==> config.mk <==
export PLATFORM = asap7
export DESIGN_NAME = ship_placer
export DESIGN_NICKNAME = d
export VERILOG_FILES = /design/src/rtl/ship_placer_pkg.sv /design/src/rtl/ship_tile_addr.sv /design/src/rtl/ship_placer.sv
export SDC_FILE = /design/constraint.sdc
export NUM_CORES = 1
export LEC_CHECK = 0
export ABC_AREA = 1
export BUFFER_PORTS_ARGS = -buffer_cell BUFx2_ASAP7_75t_R
export CORE_UTILIZATION = 25
export CORNER = WC
export DETAILED_ROUTE_END_ITERATION = 8
export GPL_TIMING_DRIVEN = 0
export MAX_ROUTING_LAYER = M5
export SLEW_MARGIN = 15
export SYNTH_ARGS = -nofsm -noshare
export SYNTH_HDL_FRONTEND = slang
export SYNTH_SLANG_ARGS = --single-unit
==> constraint.sdc <==
# times in ps, capacitances in fF
create_clock -name clk -period 1475 [get_ports clk]
set_input_delay 73.75 -clock clk [delete_from_list [all_inputs] [get_ports clk]]
set_output_delay 73.75 -clock clk [all_outputs]
set_load 5 [all_outputs]
==> src/rtl/ship_placer_pkg.sv <==
// Shared ship-placement definitions: board and fleet sizing, direction codes,
// button bit positions and the fleet size table.
package ship_placer_pkg;
  localparam int SP_BOARD_DIM  = 10;
  localparam int SP_FLEET_SIZE = 5;

  localparam int BTN_PLACE = 5;
  localparam int BTN_ROT   = 4;
  localparam int BTN_UP    = 3;
  localparam int BTN_DOWN  = 2;
  localparam int BTN_LEFT  = 1;
  localparam int BTN_RIGHT = 0;

  typedef enum logic [3:0] {
    DIR_N = 4'd1, DIR_E = 4'd2, DIR_S = 4'd4, DIR_W = 4'd8
  } dir_e;

  typedef enum logic [2:0] {
    ST_IDLE, ST_EDIT, ST_CHECK, ST_WRITE, ST_DONE
  } state_e;

  // Ship tile count minus one, by ship index (sizes 5,4,3,3,2).
  function automatic logic [3:0] ship_len(input logic [2:0] idx);
    case (idx)
      3'd0:       return 4'd4;
      3'd1:       return 4'd3;
      3'd2, 3'd3: return 4'd2;
      default:    return 4'd1;
    endcase
  endfunction

  function automatic dir_e rotate_cw(input dir_e d);
    case (d)
      DIR_N:   return DIR_E;
      DIR_E:   return DIR_S;
      DIR_S:   return DIR_W;
      default: return DIR_N;
    endcase
  endfunction
endpackage

==> src/rtl/ship_tile_addr.sv <==
// Tile k of a ship anchored at (cx,cy): coordinates plus an in-bounds flag.
// Signed 5-bit intermediates so stepping below zero is seen, not wrapped.
module ship_tile_addr import ship_placer_pkg::*; #(
  parameter int BOARD_DIM = SP_BOARD_DIM
) (
  input  logic [3:0] cx,
  input  logic [3:0] cy,
  input  dir_e       orient,
  input  logic [3:0] k,
  output logic [3:0] tx,
  output logic [3:0] ty,
  output logic       in_bounds
);
  localparam logic signed [4:0] DIM_S = 5'(BOARD_DIM);

  logic signed [4:0] sx, sy, sk;

  always_comb begin
    sx = signed'({1'b0, cx});
    sy = signed'({1'b0, cy});
    sk = signed'({1'b0, k});
    case (orient)
      DIR_N:   sy = sy - sk;
      DIR_E:   sx = sx + sk;
      DIR_S:   sy = sy + sk;
      default: sx = sx - sk;
    endcase
  end

  assign in_bounds = (sx >= 5'sd0) && (sx < DIM_S) && (sy >= 5'sd0) && (sy < DIM_S);
  assign tx = sx[3:0];
  assign ty = sy[3:0];
endmodule

==> src/rtl/ship_placer.sv <==
// Battleship fleet placement: cursor editing, overlap check via board reads,
// then a tile-by-tile write of the accepted ship.
module ship_placer import ship_placer_pkg::*; #(
  parameter int BOARD_DIM  = SP_BOARD_DIM,
  parameter int FLEET_SIZE = SP_FLEET_SIZE
) (
  input  logic       clk,
  input  logic       rst,
  input  logic       start,
  input  logic [5:0] btn,
  output logic [7:0] cursor,
  output logic [3:0] orientation,
  output logic [3:0] length,
  output logic       ghost_en,
  output logic [7:0] board_addr,
  input  logic [2:0] board_rd_data,
  output logic       board_wr_en,
  output logic [2:0] board_wr_data,
  output logic       busy,
  output logic       reject,
  output logic       done
);
  localparam logic [3:0] DIM_MAX  = 4'(BOARD_DIM - 1);
  localparam logic [2:0] LAST_IDX = 3'(FLEET_SIZE - 1);

  state_e     state_q, state_d;
  logic [3:0] cx_q, cx_d, cy_q, cy_d;
  dir_e       orient_q, orient_d;
  logic [3:0] len_q, len_d, k_q, k_d;
  logic [2:0] idx_q, idx_d;
  logic       hit_q, hit_d, reject_q, reject_d;

  logic [3:0] k_sel, tx, ty;
  logic       tile_ok;

  // In EDIT the address unit evaluates the final tile for the bounds check.
  assign k_sel = (state_q == ST_EDIT) ? len_q : k_q;

  ship_tile_addr #(.BOARD_DIM(BOARD_DIM)) u_tile (
    .cx(cx_q), .cy(cy_q), .orient(orient_q), .k(k_sel),
    .tx(tx), .ty(ty), .in_bounds(tile_ok)
  );

  always_comb begin
    state_d  = state_q;
    cx_d     = cx_q;
    cy_d     = cy_q;
    orient_d = orient_q;
    len_d    = len_q;
    idx_d    = idx_q;
    k_d      = k_q;
    hit_d    = hit_q;
    reject_d = 1'b0;
    case (state_q)
      ST_IDLE, ST_DONE: if (start) begin
        state_d  = ST_EDIT;
        cx_d     = '0;
        cy_d     = '0;
        orient_d = DIR_E;
        idx_d    = '0;
        len_d    = ship_len(3'd0);
      end
      ST_EDIT: begin
        if (btn[BTN_PLACE]) begin
          if (!tile_ok) reject_d = 1'b1;
          else begin
            state_d = ST_CHECK;
            k_d     = '0;
            hit_d   = 1'b0;
          end
        end
        else if (btn[BTN_ROT])   orient_d = rotate_cw(orient_q);
        else if (btn[BTN_UP])    begin if (cy_q != 4'd0)    cy_d = cy_q - 4'd1; end
        else if (btn[BTN_DOWN])  begin if (cy_q < DIM_MAX)  cy_d = cy_q + 4'd1; end
        else if (btn[BTN_LEFT])  begin if (cx_q != 4'd0)    cx_d = cx_q - 4'd1; end
        else if (btn[BTN_RIGHT]) begin if (cx_q < DIM_MAX)  cx_d = cx_q + 4'd1; end
      end
      ST_CHECK: begin
        // Read data trails the address by a cycle, so tile k-1 is sampled at step k.
        k_d = k_q + 4'd1;
        if (k_q != 4'd0 && board_rd_data != 3'd0) hit_d = 1'b1;
        if (k_q == len_q + 4'd1) begin
          k_d = '0;
          if (hit_d) begin
            state_d  = ST_EDIT;
            reject_d = 1'b1;
          end
          else state_d = ST_WRITE;
        end
      end
      ST_WRITE: begin
        k_d = k_q + 4'd1;
        if (k_q == len_q) begin
          k_d      = '0;
          idx_d    = idx_q + 3'd1;
          cx_d     = '0;
          cy_d     = '0;
          orient_d = DIR_E;
          if (idx_q == LAST_IDX) state_d = ST_DONE;
          else begin
            state_d = ST_EDIT;
            len_d   = ship_len(idx_q + 3'd1);
          end
        end
      end
      default: state_d = ST_IDLE;
    endcase
  end

  always_ff @(posedge clk) begin
    if (rst) begin
      state_q  <= ST_IDLE;
      cx_q     <= '0;
      cy_q     <= '0;
      orient_q <= DIR_E;
      len_q    <= ship_len(3'd0);
      idx_q    <= '0;
      k_q      <= '0;
      hit_q    <= 1'b0;
      reject_q <= 1'b0;
    end else begin
      state_q  <= state_d;
      cx_q     <= cx_d;
      cy_q     <= cy_d;
      orient_q <= orient_d;
      len_q    <= len_d;
      idx_q    <= idx_d;
      k_q      <= k_d;
      hit_q    <= hit_d;
      reject_q <= reject_d;
    end
  end

  assign cursor        = {cx_q, cy_q};
  assign orientation   = orient_q;
  assign length        = len_q;
  assign ghost_en      = (state_q == ST_EDIT);
  assign busy          = (state_q == ST_CHECK) || (state_q == ST_WRITE);
  assign reject        = reject_q;
  assign done          = (state_q == ST_DONE);
  assign board_wr_en   = (state_q == ST_WRITE);
  assign board_wr_data = (state_q == ST_WRITE) ? idx_q + 3'd1 : 3'd0;
  assign board_addr    = (state_q == ST_WRITE || (state_q == ST_CHECK && k_q <= len_q))
                         ? {tx, ty} : 8'h00;
endmodule

==> run_results.csv <==
group,metric,value,unit
outcome,status,"finished clean",
worst_setup_path,r2r-start,"state_q[0]$_SDFFE_PP0P_",
clocking,htreeDepth,1,
timing,worst_slew_pin_slew,137,ps
detailed_routing,drtAntennaViolNets,0,
detailed_routing,first_pass_iters,4,
detailed_routing,vias_per_cell,6.29,
detailed_routing,dr_wl_m3,401,um
detailed_routing,drcViolationCount,0,
job,cap_violations,0,
timing,setup_viol,0,
die,pin_count,44,
die,rows,46,
synth,synthSimpleGateAreaFrac,30.7,%
cells_and_area,register_area,7.87,um2
clocking,cts_tree,"built",
die,die_width,14.6,um
die,core-area,156,um2
die,die_height,14.6,um
cells_and_area,fillers,732,
detailed_routing,wl_m2,387,um
global_route,grt_usage,6.76,%
global_route,grt_start_max_net_pins,15,
detailed_routing,first_iter_violations,70,
cells_and_area,multi_input_area,27.1,um2
worst_setup_path,crit_path_end_kind,"register",
detailed_routing,wl_per_cell,1.79,um
power,p_per_area,3410,mW/mm2
synth,yosys-top-cells-area,"DFFHQNx1 20%, OAI21x1 10%, AOI21x1 7.7%, NAND2x1 7.3%, NOR2x1 6.2%",
synth,ys_top_cells_by_count,"46 x INVx1, 35 x OAI21x1, 33 x NAND2x1",
synth,ys_async_sr_fraction,0,%
die,initial_utilization,25.3,%
synth,synthXorXnorAreaFrac,4.07,%
worst_setup_path,reg2reg_depth,20,
power,peakVddDrop,844,uV
detailed_routing,vias,3093,
detailed_routing,drt-total-wl,880,um
clocking,cts_buffers,3,
clocking,clk_path_buf_depth,2,
worst_setup_path,crit_required,1538,ps
worst_hold_path,hold_start,"rst",
synth,synth-adder-area-share,4.14,%
synth,ys_seq_elements,27,
timing,skew,5.68,ps
synth,netlist_area,39.4,um2
synth,avgSynthCellArea,0.111,um2
clocking,cts_root_buf,"BUFx4",
synth,synthFlopType,"DFFHQNx1",
timing,min_period_over_period,66.0,%
placement,gp_congestion,0.591,
clocking,cts_sinks,27,
cells_and_area,fin_area,45.4,um2
timing,fin_tns_setup,0,ps
clocking,cts.clk_slew.worst_paths,48,ps
synth,synth_area_leader_cell,"DFFHQNx1",
timing,slew_headroom,57.1,%
clocking,clkLatencyLatePin,83,ps
timing,hold_slack,33.1,ps
worst_setup_path,arrival,1036,ps
timing,period_minus_slack,973,ps
synth,synth_compound_area_share,29.9,%
global_route,grt-ovfl-total,0,
clocking,cts_setup_buffers,0,
worst_hold_path,hp-class,"primary input to register",
synth,synthCells,356,
placement,port_buffers,40,
synth,synth_comb_area_leader,"simple AND/OR/NAND/NOR gates",
synth,synth_cell_type_count,31,
timing,max_freq,1.03,GHz
worst_setup_path,path_class,"register to register",
global_route,first_global_vias,2888,
cells_and_area,layout-drive-gt1-share,33.0,%
die,dieArea,212,um2
clocking,cts_resized,0,
power,cellLeakagePower,543,nW
timing,rsz0062_at_grt,"no",
worst_setup_path,r2r_slack,502,ps
cells_and_area,finalNetCount,421,
synth,syn-num-nets,376,
cells_and_area,diodes,0,
worst_setup_path,worst-path-max-fanout,10,
global_route,grt_pass1_wl,1420,um
timing,hold_viol_final,0,
detailed_routing,wl_m4,75,um
worst_setup_path,regToRegEndpoint,"k_q[2]$_SDFFE_PP0P_",
worst_setup_path,startpoint_type,"register",
synth,synth_top_area_share,20.0,%
synth,seq_area_frac_synth,20.0,%
synth,synth_warnings,1,
placement,placed_cell_area,45.0,um2
synth,yosysMostFrequentCell,"INVx1",
placement,dp_hpwl,717,um
worst_hold_path,hold_path_depth,3,
worst_hold_path,hold_end,"cx_q[3]$_SDFFE_PP0P_",
detailed_routing,top_layer_used,"M5",
cells_and_area,area_delta_synth_final,15.2,%
clocking,postCtsHoldBufs,0,
timing,drv_slew,0,
==> power by group <==
group	internal [mW]	leakage (nW)	total [mW]	switching (mW)
Sequential	0.0253	73.3	0.0307	0.00537
Combinational	0.0454	464	0.115	0.0692
Clock	0.00342	5.89	0.00923	0.00580
Total	0.0741	543	0.155	0.0804
==> sequential cells by signal, indices dropped and copies added (netlist names) <==
signal	flops
state_q	3
length	3
k_q	4
reject	1
hit_q	1
cx_q	4
cy_q	4
orientation	4
idx_q	3
==> layer usage <==
layer  GRT usage [%]  vias to the layer above
M6                 -                        0
M7                 -                        -
M3              9.77                      167
M2              13.1                     1684
M4              1.58                       16
M1                 -                     1226
M5             0.783                        0
==> per-stage QoR <==
step                util, %  setup WS (ps)  instances  power, mW
global route           29.2            460        492      0.163
finish                 29.2            502        492      0.155
global placement       28.9            521        488      0.145
CTS                    29.2            502        492      0.156
floorplan                 -            594        356      0.132
detailed placement     28.9            507        488      0.147
==> cells in the final DEF (no fill, tap or decap), types with 2 or more instances in the layout <==
| cell | Yosys | layout |
|---|---|---|
| AOI21x1 | 26 | 26 |
| XNOR2x2 | 2 | 2 |
| NAND2x1 | 33 | 33 |
| BUFx2 | 15 | 56 |
| NOR2x1 | 28 | 28 |
| AND2x2 | 12 | 12 |
| NAND2x2 | 5 | 5 |
| AND3x1 | 18 | 18 |
| OR3x1 | 16 | 16 |
| AO32x1 | 4 | 4 |
| DFFHQNx1 | 27 | 27 |
| OA211x2 | 3 | 3 |
| OA21x2 | 21 | 21 |
| NOR2x2 | 2 | 2 |
| OR2x2 | 2 | 2 |
| XOR2x2 | 8 | 8 |
| AO21x1 | 18 | 18 |
| BUFx6f | 3 | 3 |
| AND4x1 | 2 | 2 |
| OAI21x1 | 35 | 35 |
| FAx1 | 8 | 8 |
| INVx1 | 46 | 46 |
| INVx2 | 10 | 10 |
| BUFx4 | 0 | 3 |
| INVx4 | 2 | 2 |
| NAND3x1 | 4 | 4 |
==> worst max-delay path by stage <==
stage	startpoint	end	slack, ps	depth (start not counted)
final	state_q[0]$_SDFFE_PP0P_	k_q[2]$_SDFFE_PP0P_	502	20
after global routing	state_q[0]$_SDFFE_PP0P_	k_q[2]$_SDFFE_PP0P_	460	20
after CTS	state_q[0]$_SDFFE_PP0P_	k_q[2]$_SDFFE_PP0P_	502	20
after detailed placement	state_q[0]$_SDFFE_PP0P_	k_q[2]$_SDFFE_PP0P_	507	20
after global placement	state_q[0]$_SDFFE_PP0P_	k_q[1]$_SDFFE_PP0P_	521	20
after floorplan	state_q[0]$_SDFFE_PP0P_	state_q[0]$_SDFFE_PP0P_	594	20
==> final cells by class <==
type                    instances  share of cell area, %
inverters                      59                   6.26
repair buffers                 40                   6.42
clock buffers                   4                  0.835
plain buffers                  18                   3.37
well taps                      92                   5.91
flip-flops and latches         27                   17.3
tie cells                       1                 0.0963
multi-input cells             251                   59.8
==> critical path: stages, from the launching register on <==
cell and delay [ps]:
DFFHQNx1 140, NOR2x2 63, NAND2x2 62, OAI21x1 43, XOR2x2 57, NOR2x1 16, AO21x1 34, FAx1 41
FAx1 44, INVx1 29, FAx1 114, OR3x1 55, OAI21x1 20, OAI21x1 26, NAND2x1 31, INVx1 23
OAI21x1 19, NOR2x2 23, AOI21x1 58, OAI21x1 30, AOI21x1 20
==> kinds of logic after synthesis <==
| logic type | Yosys count |
|---|---|
| AOI/OAI and AO/OA | 108 |
| xor gates and xnor gates | 10 |
| adders and majority gates | 8 |
| buffers and inverters | 77 |
| DFF | 27 |
| other | 1 |
| and+or+nand+nor | 125 |
Note: power is estimated with default switching activity, not from simulation.
